File: src/rtl/irrigation_scheduler_pkg.sv
// Shared definitions for the irrigation scheduler and its neighbours.
//
// Holds the 3-bit display codes that the matrix display mode selector also
// decodes, the controller state enum (its encoding is the display code, so
// the state register can drive state_code directly) and the outlet
// identifiers used by the round-robin arbiter.
package irrigation_scheduler_pkg;

   localparam logic [2:0] CODE_IDLE     = 3'd0;
   localparam logic [2:0] CODE_FILL     = 3'd1;
   localparam logic [2:0] CODE_SPRINKLE = 3'd2;
   localparam logic [2:0] CODE_DRIP     = 3'd3;
   localparam logic [2:0] CODE_SETTLE   = 3'd4;
   localparam logic [2:0] CODE_FAULT    = 3'd7;

   typedef enum logic [2:0] {
      ST_IDLE     = CODE_IDLE,
      ST_FILL     = CODE_FILL,
      ST_SPRINKLE = CODE_SPRINKLE,
      ST_DRIP     = CODE_DRIP,
      ST_SETTLE   = CODE_SETTLE,
      ST_FAULT    = CODE_FAULT
   } state_e;

   typedef enum logic {
      GRANT_SPRINKLER = 1'b0,
      GRANT_DRIPPER   = 1'b1
   } grant_e;

endpackage

File: src/rtl/irrigation_scheduler_tick_timer.sv
// Slow-tick timer shared by every timed state of the irrigation scheduler.
//
// Ports:
//   clock, reset_n : fast clock, asynchronous active-low reset
//   clear_i        : forces the count to zero (used on every state change)
//   tick_i         : slow-clock pulse; the count advances only on it
//   term_i         : terminal tick count for the state currently active
//   expire_o       : high in the cycle whose tick completes term_i ticks
module irrigation_scheduler_tick_timer #(
   parameter int TIMER_W = 6
) (
   input  logic               clock,
   input  logic               reset_n,
   input  logic               clear_i,
   input  logic               tick_i,
   input  logic [TIMER_W-1:0] term_i,
   output logic               expire_o
);

   logic [TIMER_W-1:0] count_q;
   logic [TIMER_W:0]   countNext;

   // Compare against the value the count is about to take, one bit wider
   // so the all-ones count cannot wrap; this lets the state machine leave
   // on the very edge that samples the terminal tick.
   assign countNext = {1'b0, count_q} + {{TIMER_W{1'b0}}, 1'b1};
   assign expire_o  = tick_i & (countNext >= {1'b0, term_i});

   // Clear wins over counting; the counter saturates at all-ones instead of
   // wrapping, so a state that ignores the timer never sees a false expiry
   // caused by a wrap.
   always_ff @(posedge clock or negedge reset_n) begin
      if (!reset_n) begin
         count_q <= '0;
      end else if (clear_i) begin
         count_q <= '0;
      end else if (tick_i && (count_q != '1)) begin
         count_q <= count_q + 1'b1;
      end
   end

endmodule

File: src/rtl/irrigation_scheduler.sv
// Irrigation scheduler: refills the tank when it runs low and shares the
// water between the sprinkler and the dripper with round-robin arbitration.
//
// Ports:
//   clock, reset_n            : fast clock, asynchronous active-low reset
//   tick                      : slow-clock pulse, all burst timing counts it
//   water_level[2:0]          : tank level 0..7
//   sprinkler_req/dripper_req : level-sensitive outlet switches
//   fault_clear               : pulse that leaves FAULT
//   fill_valve/sprinkler_on/dripper_on : valve drives, at most one high
//   state_code[2:0]           : display code of the current state
//   fault                     : high while in FAULT
module irrigation_scheduler #(
   parameter int LEVEL_LOW      = 2,
   parameter int LEVEL_HIGH     = 6,
   parameter int SPRINKLE_TICKS = 8,
   parameter int DRIP_TICKS     = 16,
   parameter int SETTLE_TICKS   = 2,
   parameter int FILL_TIMEOUT   = 32,
   parameter int TIMER_W        = 6
) (
   input  logic       clock,
   input  logic       reset_n,
   input  logic       tick,
   input  logic [2:0] water_level,
   input  logic       sprinkler_req,
   input  logic       dripper_req,
   input  logic       fault_clear,
   output logic       fill_valve,
   output logic       sprinkler_on,
   output logic       dripper_on,
   output logic [2:0] state_code,
   output logic       fault
);

   import irrigation_scheduler_pkg::*;

   localparam logic [2:0] LevelLowC  = 3'(LEVEL_LOW);
   localparam logic [2:0] LevelHighC = 3'(LEVEL_HIGH);

   state_e             state_q, state_d;
   grant_e             lastGrant_q, lastGrant_d;
   logic [TIMER_W-1:0] term_d;
   logic               timerClear;
   logic               timerExpire;
   logic               levelLow;
   logic               levelHigh;

   assign levelLow  = (water_level <= LevelLowC);
   assign levelHigh = (water_level >= LevelHighC);

   // Next-state and arbitration. Low water outranks any request in IDLE;
   // with both switches on, the outlet not served last time wins, and every
   // grant records who was served so contested grants strictly alternate.
   // In FILL a level success is tested before the timeout so that both in
   // the same cycle ends in SETTLE rather than FAULT.
   always_comb begin
      state_d     = state_q;
      lastGrant_d = lastGrant_q;
      unique case (state_q)
         ST_IDLE: begin
            if (levelLow) begin
               state_d = ST_FILL;
            end else if (sprinkler_req && dripper_req) begin
               if (lastGrant_q == GRANT_DRIPPER) begin
                  state_d     = ST_SPRINKLE;
                  lastGrant_d = GRANT_SPRINKLER;
               end else begin
                  state_d     = ST_DRIP;
                  lastGrant_d = GRANT_DRIPPER;
               end
            end else if (sprinkler_req) begin
               state_d     = ST_SPRINKLE;
               lastGrant_d = GRANT_SPRINKLER;
            end else if (dripper_req) begin
               state_d     = ST_DRIP;
               lastGrant_d = GRANT_DRIPPER;
            end
         end
         ST_FILL: begin
            if (levelHigh) begin
               state_d = ST_SETTLE;
            end else if (timerExpire) begin
               state_d = ST_FAULT;
            end
         end
         ST_SPRINKLE: begin
            if (timerExpire || !sprinkler_req || levelLow) begin
               state_d = ST_SETTLE;
            end
         end
         ST_DRIP: begin
            if (timerExpire || !dripper_req || levelLow) begin
               state_d = ST_SETTLE;
            end
         end
         ST_SETTLE: begin
            if (timerExpire) begin
               state_d = ST_IDLE;
            end
         end
         ST_FAULT: begin
            if (fault_clear) begin
               state_d = ST_IDLE;
            end
         end
         default: begin
            state_d = ST_IDLE;
         end
      endcase
   end

   // Only one timed state is ever active, so a single timer serves them
   // all: the terminal count follows the current state and the count is
   // cleared on every transition, leaving it at zero in each entry cycle.
   always_comb begin
      term_d = '1;
      unique case (state_q)
         ST_FILL:     term_d = TIMER_W'(FILL_TIMEOUT);
         ST_SPRINKLE: term_d = TIMER_W'(SPRINKLE_TICKS);
         ST_DRIP:     term_d = TIMER_W'(DRIP_TICKS);
         ST_SETTLE:   term_d = TIMER_W'(SETTLE_TICKS);
         default:     term_d = '1;
      endcase
   end

   assign timerClear = (state_d != state_q);

   irrigation_scheduler_tick_timer #(
      .TIMER_W (TIMER_W)
   ) uTimer (
      .clock    (clock),
      .reset_n  (reset_n),
      .clear_i  (timerClear),
      .tick_i   (tick),
      .term_i   (term_d),
      .expire_o (timerExpire)
   );

   // State and arbitration history. Reset marks the dripper as last served
   // so the first contested grant goes to the sprinkler.
   always_ff @(posedge clock or negedge reset_n) begin
      if (!reset_n) begin
         state_q     <= ST_IDLE;
         lastGrant_q <= GRANT_DRIPPER;
      end else begin
         state_q     <= state_d;
         lastGrant_q <= lastGrant_d;
      end
   end

   // Outputs decode the state register directly, so reset closes every
   // valve at once and only one valve can ever be open.
   assign fill_valve   = (state_q == ST_FILL);
   assign sprinkler_on = (state_q == ST_SPRINKLE);
   assign dripper_on   = (state_q == ST_DRIP);
   assign fault        = (state_q == ST_FAULT);
   assign state_code   = state_q;

endmodule

File: config.mk
export PLATFORM = asap7
export DESIGN_NAME = irrigation_scheduler
export DESIGN_NICKNAME = d
export VERILOG_FILES = /design/src/rtl/irrigation_scheduler_pkg.sv /design/src/rtl/irrigation_scheduler_tick_timer.sv /design/src/rtl/irrigation_scheduler.sv
export SDC_FILE = /design/constraint.sdc
export NUM_CORES = 1
export LEC_CHECK = 0
export ABC_AREA = 0
export BUFFER_PORTS_ARGS = -buffer_cell BUFx3_ASAP7_75t_R
export CORE_ASPECT_RATIO = 0.9
export CORE_MARGIN = 1.5
export CORE_UTILIZATION = 57
export CORNER = BC
export CTS_BUF_LIST = BUFx4_ASAP7_75t_R BUFx8_ASAP7_75t_R BUFx16f_ASAP7_75t_R
export CTS_CLUSTER_SIZE = 8
export DETAILED_ROUTE_END_ITERATION = 10
export PLACE_DENSITY = 0.85
export SETUP_SLACK_MARGIN = 20.0
export SLEW_MARGIN = 25
export SYNTH_ARGS = -nofsm -noshare
export SYNTH_HDL_FRONTEND = slang
export SYNTH_SLANG_ARGS = --single-unit
File: constraint.sdc
# times in ps, capacitances in fF
create_clock -name clock -period 340 [get_ports clock]
set_input_delay 68 -clock clock [delete_from_list [all_inputs] [get_ports clock]]
set_output_delay 68 -clock clock [all_outputs]
set_load 5 [all_outputs]
File: asap7_excerpts/config.mk
# Excerpt of asap7/config.mk
# A value set with ?= is a default, which the design's own settings replace.
export DONT_USE_CELLS          = *x1p*_ASAP7* *xp*_ASAP7*
export DONT_USE_CELLS          += SDF* ICG*
export MIN_ROUTING_LAYER       ?= M2
export MIN_CLK_ROUTING_LAYER   ?= M4
export MAX_ROUTING_LAYER       ?= M7
File: asap7_excerpts/tech.lef
# Excerpt of asap7/lef/asap7_tech_1x_201209.lef
LAYER M2
  TYPE ROUTING ;
  DIRECTION HORIZONTAL ;
  WIDTH 0.018 ;
  PITCH 0.045 0.036 ;
END M2
LAYER M3
  TYPE ROUTING ;
  DIRECTION VERTICAL ;
  PITCH 0.036 ;
  WIDTH 0.018 ;
END M3
LAYER M4
  TYPE ROUTING ;
  DIRECTION HORIZONTAL ;
  PITCH 0.048 ;
  WIDTH 0.024 ;
END M4
LAYER M5
  TYPE ROUTING ;
  DIRECTION VERTICAL ;
  PITCH 0.048 ;
  WIDTH 0.024 ;
END M5
LAYER M6
  TYPE ROUTING ;
  DIRECTION HORIZONTAL ;
  PITCH 0.064 ;
  WIDTH 0.032 ;
END M6
LAYER M7
  TYPE ROUTING ;
  DIRECTION VERTICAL ;
  PITCH 0.064 ;
  WIDTH 0.032 ;
  TYPE ROUTING ;
  DIRECTION VERTICAL ;
END M7
# Excerpt of asap7/lef/asap7sc7p5t_28_R_1x_220121a.lef
SITE asap7sc7p5t
  CLASS CORE ;
  SIZE 0.054 BY 0.270 ;
END asap7sc7p5t
File: asap7_excerpts/setRC.tcl
# Excerpt of asap7/setRC.tcl
# kohm/um and fF/um, for estimates until the routed wires are extracted.
set_layer_rc -layer M2 -resistance 4.62311E-02 -capacitance 1.84542E-01
set_layer_rc -layer M3 -resistance 3.63251E-02 -capacitance 1.53955E-01
set_layer_rc -layer M4 -resistance 2.03083E-02 -capacitance 1.89434E-01
set_layer_rc -layer M5 -resistance 1.93005E-02 -capacitance 1.71593E-01
set_layer_rc -layer M6 -resistance 1.18619E-02 -capacitance 1.76146E-01
set_layer_rc -layer M7 -resistance 1.25311E-02 -capacitance 1.47030E-01
set_wire_rc -signal -resistance 3.23151E-02 -capacitance 1.73323E-01
set_wire_rc -clock -resistance 5.13971E-02 -capacitance 1.44549E-01
File: asap7_excerpts/cells.lib
/* Parts of the Liberty data used for synthesis and timing (excerpt, values as in the source). It
   holds, for a selection of cell families, the type with the most instances after synthesis of the
   first run. Some cells of the worst setup path after synthesis of the first run are included. Some
   of that path's arcs have their delay table, with only the index points near the path's slews and
   loads. Of an arc's conditions, only those that set its delay on the path are kept. The other
   tables are samples, cut to their first index points. All files have the units and conditions of
   the first. Everything else is left out. */
/* asap7/lib/NLDM/asap7sc7p5t_AO_RVT_FF_nldm_211120.lib.gz */
library (asap7sc7p5t_AO_RVT_FF_nldm_211120) {
  delay_model : table_lookup;
  capacitive_load_unit (1,ff);
  leakage_power_unit : "1pW";
  time_unit : "1ps";
  voltage_unit : "1V";
  nom_temperature : 0;
  nom_voltage : 0.77;
  operating_conditions (PVT_0P77V_0C) {
    process : 1;
    temperature : 0;
    voltage : 0.77;
  }
  lu_table_template (delay_template_7x7_x1) {
    variable_1 : input_net_transition;
    variable_2 : total_output_net_capacitance;
  }
  cell (AO21x2_ASAP7_75t_R) {
    area : 0.10206;
    pin (Y) {
      direction : output;
      function : "(A1 * A2) + (B)";
      max_capacitance : 92.16;
      timing () {
        related_pin : "B";
        timing_sense : positive_unate;
        timing_type : combinational;
        when : "(!A1 * A2)";
        cell_fall (delay_template_7x7_x1) {
          index_1 ("5, 10");
          index_2 ("1.44, 2.88");
          values ( \
            "18.1785, 20.662", \
            "19.3055, 21.7976" \
          );
        }
      }
    }
    pin (A1) {
      direction : input;
      capacitance : 0.619635;
    }
    pin (A2) {
      direction : input;
      capacitance : 0.635558;
    }
    pin (B) {
      direction : input;
      capacitance : 0.635811;
    }
  }
}
/* asap7/lib/NLDM/asap7sc7p5t_OA_RVT_FF_nldm_211120.lib.gz */
library (asap7sc7p5t_OA_RVT_FF_nldm_211120) {
  lu_table_template (delay_template_7x7_x1) {
    variable_1 : input_net_transition;
    variable_2 : total_output_net_capacitance;
  }
  cell (OA211x2_ASAP7_75t_R) {
    area : 0.11664;
    pin (Y) {
      direction : output;
      function : "(A1 * B * C) + (A2 * B * C)";
      max_capacitance : 92.16;
      timing () {
        related_pin : "B";
        timing_sense : positive_unate;
        timing_type : combinational;
        when : "(A1 * A2 * C)";
        cell_fall (delay_template_7x7_x1) {
          index_1 ("10, 20, 40");
          index_2 ("1.44, 2.88, 5.76");
          values ( \
            "27.1545, 30.0301, 34.6137", \
            "30.2822, 33.1619, 37.7473", \
            "37.2423, 40.0897, 44.6696" \
          );
        }
      }
    }
    pin (A1) {
      direction : input;
      capacitance : 0.541166;
    }
    pin (A2) {
      direction : input;
      capacitance : 0.570419;
    }
    pin (B) {
      direction : input;
      capacitance : 0.437017;
    }
    pin (C) {
      direction : input;
      capacitance : 0.447261;
    }
  }
}
/* asap7/lib/NLDM/asap7sc7p5t_SIMPLE_RVT_FF_nldm_211120.lib.gz */
library (asap7sc7p5t_SIMPLE_RVT_FF_nldm_250407) {
  lu_table_template (delay_template_7x7) {
    variable_1 : input_net_transition;
    variable_2 : total_output_net_capacitance;
  }
  cell (AND3x2_ASAP7_75t_R) {
    area : 0.10206;
    cell_leakage_power : 87.8077;
    leakage_power () {
      value : 87.8077;
    }
    pin (Y) {
      direction : output;
      function : "(A * B * C)";
      max_capacitance : 92.16;
    }
    pin (A) {
      direction : input;
      capacitance : 0.654126;
    }
    pin (B) {
      direction : input;
      capacitance : 0.612335;
    }
    pin (C) {
      direction : input;
      capacitance : 0.645518;
    }
  }
  cell (NOR2x1_ASAP7_75t_R) {
    area : 0.08748;
    cell_leakage_power : 45.8729;
    leakage_power () {
      value : 45.8729;
    }
    pin (Y) {
      direction : output;
      function : "(!A * !B)";
      max_capacitance : 46.08;
    }
    pin (A) {
      direction : input;
      capacitance : 1.08944;
    }
    pin (B) {
      direction : input;
      capacitance : 1.10419;
    }
  }
  cell (OR3x2_ASAP7_75t_R) {
    area : 0.10206;
    pin (Y) {
      direction : output;
      function : "(A) + (B) + (C)";
      max_capacitance : 92.16;
      timing () {
        related_pin : "A";
        timing_sense : positive_unate;
        timing_type : combinational;
        cell_fall (delay_template_7x7) {
          index_1 ("10, 20, 40");
          index_2 ("2.88, 5.76");
          values ( \
            "26.8677, 31.597", \
            "29.7121, 34.4338", \
            "35.246, 39.9826" \
          );
        }
      }
    }
    pin (A) {
      direction : input;
      capacitance : 0.654571;
    }
    pin (B) {
      direction : input;
      capacitance : 0.613134;
    }
    pin (C) {
      direction : input;
      capacitance : 0.643408;
    }
  }
  cell (XNOR2x1_ASAP7_75t_R) {
    area : 0.17496;
    pin (Y) {
      direction : output;
      function : "(A * B) + (!A * !B)";
      max_capacitance : 46.08;
      timing () {
        related_pin : "B";
        timing_sense : positive_unate;
        timing_type : combinational;
        when : "A";
        cell_fall (delay_template_7x7) {
          index_1 ("10, 20");
          index_2 ("0.72, 1.44");
          values ( \
            "14.4769, 16.2106", \
            "17.4439, 19.1772" \
          );
        }
      }
    }
    pin (A) {
      direction : input;
      capacitance : 1.68122;
    }
    pin (B) {
      direction : input;
      capacitance : 1.69924;
    }
  }
}
/* asap7/lib/NLDM/asap7sc7p5t_SEQ_RVT_FF_nldm_220123.lib */
library (asap7sc7p5t_SEQ_RVT_FF_nldm_220123) {
  power_lut_template (passive_power_template_7x1) {
    variable_1 : input_transition_time;
  }
  cell (DFFASRHQNx1_ASAP7_75t_R) {
    area : 0.37908;
    leakage_power () {
      value : 190.671;
    }
    pin (QN) {
      direction : output;
      function : "IQN";
      max_capacitance : 46.08;
    }
    pin (CLK) {
      direction : input;
      capacitance : 0.503152;
      internal_power () {
        when : "(!D * !RESETN * !SETN * !QN)";
        rise_power (passive_power_template_7x1) {
          index_1 ("5, 10");
          values ( \
            "0.3345, 0.32966" \
          );
        }
      }
    }
    pin (D) {
      direction : input;
      capacitance : 0.623429;
    }
    pin (RESETN) {
      direction : input;
      capacitance : 0.802909;
    }
    pin (SETN) {
      direction : input;
      capacitance : 1.16446;
    }
    ff (IQN,IQNN) {
      clear : "!SETN";
      clocked_on : "CLK";
      next_state : "!D";
      preset : "!RESETN";
    }
  }
}
Cells and area after synthesis of the first run, for the excerpt's cell types
Instances and area: DFFASRHQNx1 (count 10, area 3.791 µm²); NOR2x1 (count 10, area 0.875 µm²); AND3x2 (count 9, area 0.919 µm²); OA211x2 (count 4, area 0.467 µm²); AO21x2 (count 2, area 0.204 µm²); OR3x2 (count 2, area 0.204 µm²); XNOR2x1 (count 1, area 0.175 µm²); other types (29) (count 78, area 8.252 µm²); total (count 116, area 14.886 µm²).

Worst setup path after synthesis of the first run, arc by arc
OpenSTA, ideal clock, no wires.

Kind: reg2reg. Clock arrival at the launching flip-flop: 0.0 ps.

Arcs: DFFASRHQNx1 (timing arc CLK to QN, edge in and out rise to fall, input slew 0.0 ps, load capacitance 4.75 fF, cell delay 51.5 ps, arrival at the output 51.5 ps); OR3x2 (timing arc A to Y, edge in and out fall to fall, input slew 35.7 ps, load capacitance 2.91 fF, cell delay 34.1 ps, arrival at the output 85.6 ps); XNOR2x1 (timing arc B to Y, edge in and out fall to fall, input slew 14.5 ps, load capacitance 1.06 fF, cell delay 16.6 ps, arrival at the output 102.2 ps); OA211x2 (timing arc B to Y, edge in and out fall to fall, input slew 12.3 ps, load capacitance 0.64 fF, cell delay 26.3 ps, arrival at the output 128.5 ps); AO21x2 (timing arc B to Y, edge in and out fall to fall, input slew 9.2 ps, load capacitance 2.39 fF, cell delay 20.8 ps, arrival at the output 149.3 ps); AO31x2 (timing arc A1 to Y, edge in and out fall to fall, input slew 10.5 ps, load capacitance 0.61 fF, cell delay 13.1 ps, arrival at the output 162.4 ps); OR4x1 (timing arc B to Y, edge in and out fall to fall, input slew 4.9 ps, load capacitance 0.53 fF, cell delay 23.0 ps, arrival at the output 185.3 ps); AO221x1 (timing arc C to Y, edge in and out fall to fall, input slew 8.9 ps, load capacitance 1.33 fF, cell delay 24.0 ps, arrival at the output 209.4 ps); BUFx6f (timing arc A to Y, edge in and out fall to fall, input slew 11.8 ps, load capacitance 1.54 fF, cell delay 13.2 ps, arrival at the output 222.5 ps); XNOR2x2 (timing arc B to Y, edge in and out fall to rise, input slew 4.8 ps, load capacitance 3.92 fF, cell delay 24.0 ps, arrival at the output 246.5 ps); AND3x2 (timing arc A to Y, edge in and out rise to rise, input slew 16.1 ps, load capacitance 0.62 fF, cell delay 21.1 ps, arrival at the output 267.6 ps).

Arrival: 267.6 ps. Data required time: 325.2 ps. Setup slack: 57.6 ps.

==> impl_metrics.toml, run 1 <==
[grt]
grt_usage_pct = 5.67
grt_busiest_layer = "M2"
grt_pass1_vias = 1094
grt_max_degree = 12
grtUsagem3_pct = 11.4
use_m4_pct = 1.02
overflow = 0
grt_pass1_wl_um = 482
grt_util_m2_pct = 13.3

[clocking]
hold_buffers = 0
ctsLongestPathBuffers = 2
numCtsBuffers = 3
clkSlewWorstSetupHoldPaths_ps = 11
cts_root_buf = "BUFx4"
post_cts_resized = 0
clkSinkCount = 10
insertion_delay_ps = 35
h-tree-depth = 1
postCtsSetupRepairBufs = 0
cts_tree = "built"

[placed_design]
placed_cell_area_um2 = 16.6
numPortBuffers = 15
gp_congestion = 0.490
dp.cells = 168
hpwlAfterDp_um = 245

[cells_and_area]
antennaDiodeCount = 0
regArea_um2 = 3.79
final_area_um2 = 17.1
finalNetCount = 148
drive_above_1_share_pct = 50.7
fill_cells = 139
multiInputGateArea_um2 = 9.56
areaGrowthSynthToFinish_pct = 14.9
fin_util_pct = 69.7
stdcell_count = 172

[min_path]
hold_path.class = "in -> async"

[run]
cap_violations = 0

[synthesis]
yosysTopAreaCellShare_pct = 25.5
avgSynthCellArea_um2 = 0.128
synthCells = 116
synth_seq_cells = 10
synth_warnings = 1
synth_ff_type = "DFFASRHQNx1"
synthTopCellsByCount = "DFFASRHQNx1 (10), NOR2x1 (10), AND3x2 (9)"
yosysSeqAreaShare_pct = 25.5
yosys.area.top_type = "DFFASRHQNx1"
syn_area_um2 = 14.9
synth.area.top_cells = "DFFASRHQNx1 (25%), AND3x2 (6.2%), NOR2x1 (5.9%)"
synth.distinct_cells = 36
synthArstFlopShare_pct = 100

[die]
ioPinCount = 16
core_area_um2 = 24.5
initial_core_util_pct = 60.7
chipHeight_um = 7.85
die_w_um = 8.39
die-area_um2 = 65.8
rows = 17

[setup_path]
setup.worst_path.class = "reg -> reg"
reg2reg_to = "uTimer.count_q[1]"
cp_max_fo = 11
crit_path_cell_trace = "NAND2x1, OR2x2, AND2x2, AO221x2, AO31x2, AND3x2, OR4x2, OA21x2, AND3x2"
r2r_start = "state_code[0]"
cp.required_ps = 361
cpMostUsedCell = "AND3x2"
cp.arrival_ps = 317
crit_buf_inv = 0
ff2ff_setup_slack_ps = 45
rr_worst_depth = 9
crit_cells = 9
crit_path_end_kind = "register"
start_kind = "register"
path_delay_family = "simple AND/OR/NAND/NOR gates"
slowest_delay_ps = 68
cp_slowest_cell = "DFFASRHQNx1"

[drt]
wirelength_um = 292
drtIter0Drc = 33
drtPass1Iterations = 3
vias = 1125
drc = 0
viasPerCell = 6.54
postRouteAntennaNets = 0
wl_per_cell_um = 1.70

[sta]
tightest_slew_ps = 73.1
relSlewSlack_pct = 77.2
setup_viol = 0
max_freq_ghz = 3.39
drv_slew = 0
hold_viol_final = 0
skew_ps = 1.42
grt_setup_unrepaired = "false"
post-route-min-period_ps = 295
finalCritPeriodShare_pct = 86.8
finalSetupTns_ps = 0

[power_and_ir_drop]
finalPower_uw = 344
power_leakage_uw = 0.0104
max-vdd-ir-drop_mv = 9.39
p_per_area_nw_per_um2 = 20100

[run_status]
status = "complete, no violations"
layout by cell type (no fill, tap or decap), drive strengths merged:
cell	n
INV	9
OAI21	3
OR3	5
AND2	5
AO31	2
AOI22	1
NOR2	10
NAND2	7
OA21	6
OR4	7
BUF	19
DFFASRHQN	10
AOI21	2
MAJ	1
AND3	16
TIEHI	10
AO21	9
OR2	6
OA211	4
AO221	2
XNOR2	3
AND4	1
worst max-delay path by stage:
| stage | from | end | slack (ps) |
|---|---|---|---|
| after floorplan | uTimer.count_q[1] | uTimer.count_q[0] | 58 |
| after global placement | state_code[1] | uTimer.count_q[1] | 53 |
| after detailed placement | state_code[1] | uTimer.count_q[2] | 49 |
| after CTS | state_code[1] | uTimer.count_q[3] | 47 |
| after global routing | state_code[0] | uTimer.count_q[0] | 39 |
| final | state_code[0] | uTimer.count_q[1] | 45 |
where the power goes:
group	leakage, µW	internal [µW]	switching [µW]	total (µW)
combinational	0.00900	110	110	220
clock	0.000381	34.1	14.9	49.0
sequential	0.00105	47.8	27.4	75.2
layer usage:
layer / up-vias / routed length (µm)
M6: 0 / 0
M1: 442 / -
M7: - / 0
M4: 12 / 35
M5: 0 / 12
M3: 78 / 138
M2: 593 / 105
area by class of cell:
| cell class | count | share of cell area [%] |
|---|---|---|
| flip-flops and latches | 10 | 22.2 |
| multi-input cells | 90 | 55.9 |
| repair buffers | 15 | 7.67 |
| tie cells | 10 | 2.56 |
| clock buffers | 4 | 2.81 |
| well taps | 34 | 5.80 |
| inverters | 9 | 3.07 |
sequential cells by signal, summed over array words and instances, names as in the netlist:
register / flops
uTimer.count_q: 6
lastGrant_q: 1
state_code: 3
worst reg2reg max path, stage delays in order, from the launching register on:
cell         delay, ps
DFFASRHQNx1         68
NAND2x1             31
OR2x2               24
AND2x2              17
AO221x2             25
AO31x2              26
AND3x2              29
OR4x2               18
OA21x2              21
AND3x2              22
stage by stage:
step | setup WS [ps] | hold slack (ps)
after global placement | 53.1 | 53.5
final | 44.8 | 27.2
after CTS | 47.0 | 27.4
after floorplan | 57.6 | 42.2
after global routing | 38.6 | 27.0
after detailed placement | 49.4 | 55.3
cells by family (layout without fill, tap and decap cells):
group | Yosys count | count (layout) | share of synthesized area (%)
AND/OR/NAND/NOR | 57 | 57 | 37.2
AO/OA/AOI/OAI | 29 | 29 | 22.8
buffers and inverters | 15 | 28 | 9.99
flip-flops | 10 | 10 | 25.5
XOR/XNOR | 3 | 3 | 3.33
adder cells (fa/ha/maj) | 1 | 1 | 0.881
other | 1 | 10 | 0.294
Note: power is estimated with default switching activity, not from simulation.
==> inputs of run 2 (changes only) <==
- GPL_TIMING_DRIVEN: default -> 0
- RECOVER_POWER: default -> 25
==> impl_metrics.toml, run 2 (synthesis results as in run 1) <==
[cells_and_area]
fill_cells = 144
final_cell_mix = "BUFx3 (14), NOR2x1 (10), DFFASRHQNx1 (10), TIEHIx1 (10), AND3x2 (9)"
finalNetCount = 154
antennaDiodeCount = 0
largest_reg_flops = 6
fin_util_pct = 73.6
drive_above_1_share_pct = 52.8
top_register = "uTimer.count_q"
stdcell_count = 178
areaGrowthSynthToFinish_pct = 21.3
final_common_cell = "BUFx3"

[die]
chipHeight_um = 7.85
die_w_um = 8.39
ioPinCount = 16
rows = 17
die-area_um2 = 65.8
core_area_um2 = 24.5
initial_core_util_pct = 60.7

[power_and_ir_drop]
power_leakage_uw = 0.0119
power_frac_clock_pct = 13.5
seq_power_share_pct = 15.0
swShare_pct = 42.5
comb_power_share_pct = 71.5
p_int_uw = 213
net-switching-power_uw = 158
max-vdd-ir-drop_mv = 9.50
p_per_area_nw_per_um2 = 20600

[placed_design]
hpwlAfterDp_um = 229
gp_congestion = 0.488
dp.cells = 174
numPortBuffers = 15

[sta]
finalCritPeriodShare_pct = 88.0
skew_ps = 0.946
hold_viol_final = 0
finalSetupTns_ps = 0
drv_slew = 0
post-route-min-period_ps = 299
grt_setup_unrepaired = "false"
setup_viol = 0
max_freq_ghz = 3.34
tightest_slew_ps = 42.5
relSlewSlack_pct = 86.7

[grt]
grt_pass1_wl_um = 474
grt_usage_pct = 5.49
grt_pass1_vias = 1113
grt_max_degree = 11
overflow = 0

[drt]
wl_per_cell_um = 1.56
highest_layer = "M5"
drtIter0Drc = 32
routedLengthm2_um = 110
drtPass1Iterations = 2
m3_length_um = 125
viasPerCell = 6.34
routed-wl-m4_um = 24
postRouteAntennaNets = 0
wirelength_um = 277
drc = 0
vias = 1129

[clocking]
hold_buffers = 0
clkSinkCount = 10
ctsLongestPathBuffers = 2
insertion_delay_ps = 36
postCtsSetupRepairBufs = 0
post_cts_resized = 0
cts_tree = "built"
h-tree-depth = 1
clkSlewWorstSetupHoldPaths_ps = 11
numCtsBuffers = 3
cts_root_buf = "BUFx4"

[setup_path]
cp_max_fo = 6
setup.worst_path.class = "reg -> reg"
rr_worst_depth = 10
cp.arrival_ps = 322
crit_path_end_kind = "register"
start_kind = "register"
cp.required_ps = 362

[min_path]
hold_path.class = "in -> async"

[run_status]
status = "complete, no violations"

[run]
cap_violations = 0
## run 2: changes by cell type in the layout (fill, tap and decap cells not counted), sizes merged
cell,before,now
BUF,19,25
## run 2: power groups by stage
stage	Clock, µW	Combinational [µW]	Sequential, µW
2_1_floorplan	0	228	55.9
3_3_place_gp	0	263	56.2
3_5_place_dp	0	265	56.3
4_1_cts	49.8	266	55.6
5_1_grt	51.2	275	56.0
6_report	50.1	266	55.6
## run 2: worst paths after layout
check / from / end / slack, ps
worst max-delay path: uTimer.count_q[1] / uTimer.count_q[4] / 41
worst max register to register: uTimer.count_q[1] / uTimer.count_q[4] / 41
worst min-delay path: reset_n / state_code[1] / 31
worst min register to register: lastGrant_q / lastGrant_q / 55
min in group clock: lastGrant_q / lastGrant_q / 55
max in group asynchronous: reset_n / lastGrant_q / 288
## run 2: metal layers
layer | track usage, % | up-vias
M7 | 0 | -
M6 | 0 | 0
M5 | 2.47 | 0
M4 | 1.27 | 14
M3 | 10.4 | 69
M2 | 12.7 | 592
M1 | - | 454
## run 2: layout make-up
| class | instances | area, µm² | share of cell area, % |
|---|---|---|---|
| multi-input cells | 90 | 9.56 | 53.0 |
| flip-flops and latches | 10 | 3.79 | 21.0 |
| repair buffers | 15 | 1.30 | 7.19 |
| well taps | 34 | 0.991 | 5.49 |
| plain buffers | 6 | 0.962 | 5.33 |
| inverters | 9 | 0.525 | 2.91 |
| clock buffers | 4 | 0.481 | 2.67 |
| tie cells | 10 | 0.437 | 2.42 |
## run 2: per-stage QoR
| step | power [µW] | setup WS (ps) | hold WS (ps) | cell area (µm²) |
|---|---|---|---|---|
| finish | 371 | 40.9 | 30.9 | 18.1 |
| global route | 383 | 34.6 | 32.0 | 18.1 |
| CTS | 371 | 42.1 | 27.0 | 18.1 |
| detailed placement | 321 | 44.6 | 54.9 | 17.6 |
| global placement | 319 | 45.3 | 53.4 | 17.6 |
| floorplan | 284 | 57.6 | 42.2 | 15.3 |
## run 2: worst max-delay path, cell delays in order, from the launching register on
cell and delay (ps):
DFFASRHQNx1 56, OR3x2 36, XNOR2x1 18, OA211x2 27, AO21x2 21, AO31x2 14, OR4x1 24, AO221x1 26
BUFx6f 14, XNOR2x2 25, AND3x2 22
==> inputs of run 3 (changes only) <==
- RECOVER_POWER: 25 -> default
==> impl_metrics.toml, run 3 (synthesis results as in run 1) <==
[sta]
hold_viol_final = 0
tightest_slew_ps = 42.5
drv_slew = 0
finalCritPeriodShare_pct = 88.0
max_freq_ghz = 3.34
skew_ps = 0.946
relSlewSlack_pct = 86.7
post-route-min-period_ps = 299
setup_viol = 0
grt_setup_unrepaired = "false"
finalWorstSetupSlack_ps = 40.9
finalSetupTns_ps = 0

[drt]
postRouteAntennaNets = 0
routedLengthm2_um = 110
vias = 1129
m3_length_um = 125
viasPerCell = 6.34
highest_layer = "M5"
routed-wl-m4_um = 24
wl_per_cell_um = 1.56
wirelength_um = 277
drc = 0
drtPass1Iterations = 2
drtIter0Drc = 32

[power_and_ir_drop]
p_per_area_nw_per_um2 = 20600
power_leakage_uw = 0.0119
max-vdd-ir-drop_mv = 9.50
finalPower_uw = 371

[cells_and_area]
final_common_cell = "BUFx3"
final_cell_mix = "BUFx3 (15), NOR2x1 (10), DFFASRHQNx1 (10), TIEHIx1 (10), AND3x2 (9)"
drive_above_1_share_pct = 52.8
fill_cells = 145
multiInputGateArea_um2 = 9.56
largest_reg_flops = 6
areaGrowthSynthToFinish_pct = 21.4
finalNetCount = 154
regArea_um2 = 3.79
antennaDiodeCount = 0
top_register = "uTimer.count_q"

[grt]
grt_pass1_vias = 1113
grt_max_degree = 11
grt_usage_pct = 5.49
overflow = 0
grt_pass1_wl_um = 474

[die]
initial_core_util_pct = 60.7
chipHeight_um = 7.85
core_area_um2 = 24.5
rows = 17
ioPinCount = 16
die_w_um = 8.39
die-area_um2 = 65.8

[clocking]
cts_tree = "built"
clkSlewWorstSetupHoldPaths_ps = 11
cts_root_buf = "BUFx4"
hold_buffers = 0
postCtsSetupRepairBufs = 0
clkSinkCount = 10
numCtsBuffers = 3
insertion_delay_ps = 36
ctsLongestPathBuffers = 2
post_cts_resized = 0
h-tree-depth = 1

[setup_path]
ff2ff_setup_slack_ps = 41
cp.required_ps = 362
setup.worst_path.class = "reg -> reg"
crit_path_end_kind = "register"
start_kind = "register"
cp_max_fo = 6
cp.arrival_ps = 322

[run_status]
status = "complete, no violations"

[placed_design]
dp_slack_ps = 44.6
numPortBuffers = 15
gp_congestion = 0.488
hpwlAfterDp_um = 229

[min_path]
hold_path.class = "in -> async"

[run]
cap_violations = 0
==> run 3: changes by cell type in the layout (fill, tap and decap cells not counted) <==
cell   previous run  this run
BUFx2             1         0
BUFx3            14        15
==> run 3: report_power, final <==
| group | internal, µW | switching (µW) |
|---|---|---|
| sequential | 47.7 | 7.86 |
| clock | 34.1 | 16.0 |
| combinational | 132 | 134 |
| total | 213 | 158 |
==> run 3: critical path, stage by stage (launching register included) <==
cell	delay (ps)
DFFASRHQNx1	56
OR3x2	36
XNOR2x1	18
OA211x2	27
AO21x2	21
AO31x2	14
OR4x1	24
AO221x1	26
BUFx6f	14
XNOR2x2	25
AND3x2	22
==> run 3: final timing paths <==
kind                                        start                 to  cells after the start
min in group clock                    lastGrant_q        lastGrant_q                      2
worst min register to register        lastGrant_q        lastGrant_q                      2
worst min-delay path                      reset_n      state_code[1]                      1
worst max-delay path            uTimer.count_q[1]  uTimer.count_q[4]                     10
worst max register to register  uTimer.count_q[1]  uTimer.count_q[4]                     10
max in group asynchronous                 reset_n        lastGrant_q                      1
==> run 3: through the flow <==
stage | hold slack [ps] | util, % | area (µm²) | cells
3_3_place_gp | 53.4 | 71.7 | 17.6 | 174
5_1_grt | 27.1 | 73.6 | 18.1 | 178
2_1_floorplan | 42.2 | - | 15.3 | 125
4_1_cts | 27.0 | 73.6 | 18.1 | 178
6_report | 26.5 | 73.6 | 18.1 | 178
3_5_place_dp | 54.9 | 71.7 | 17.6 | 174
==> run 3: area by class of cell <==
class	instances	share of cell area [%]
Multi-Input combinational cell	90	52.9
Tap cell	34	5.49
Timing Repair Buffer	15	7.26
Inverter	9	2.91
Buffer	6	5.33
Clock buffer	4	2.66
Sequential cell	10	21.0
Tie cell	10	2.42
==> run 3: routing by layer <==
metal | up-vias | GRT usage [%]
M3 | 69 | 10.4
M4 | 14 | 1.27
M2 | 592 | 12.7
M7 | - | 0
M6 | 0 | 0
M5 | 0 | 2.47
M1 | 454 | -
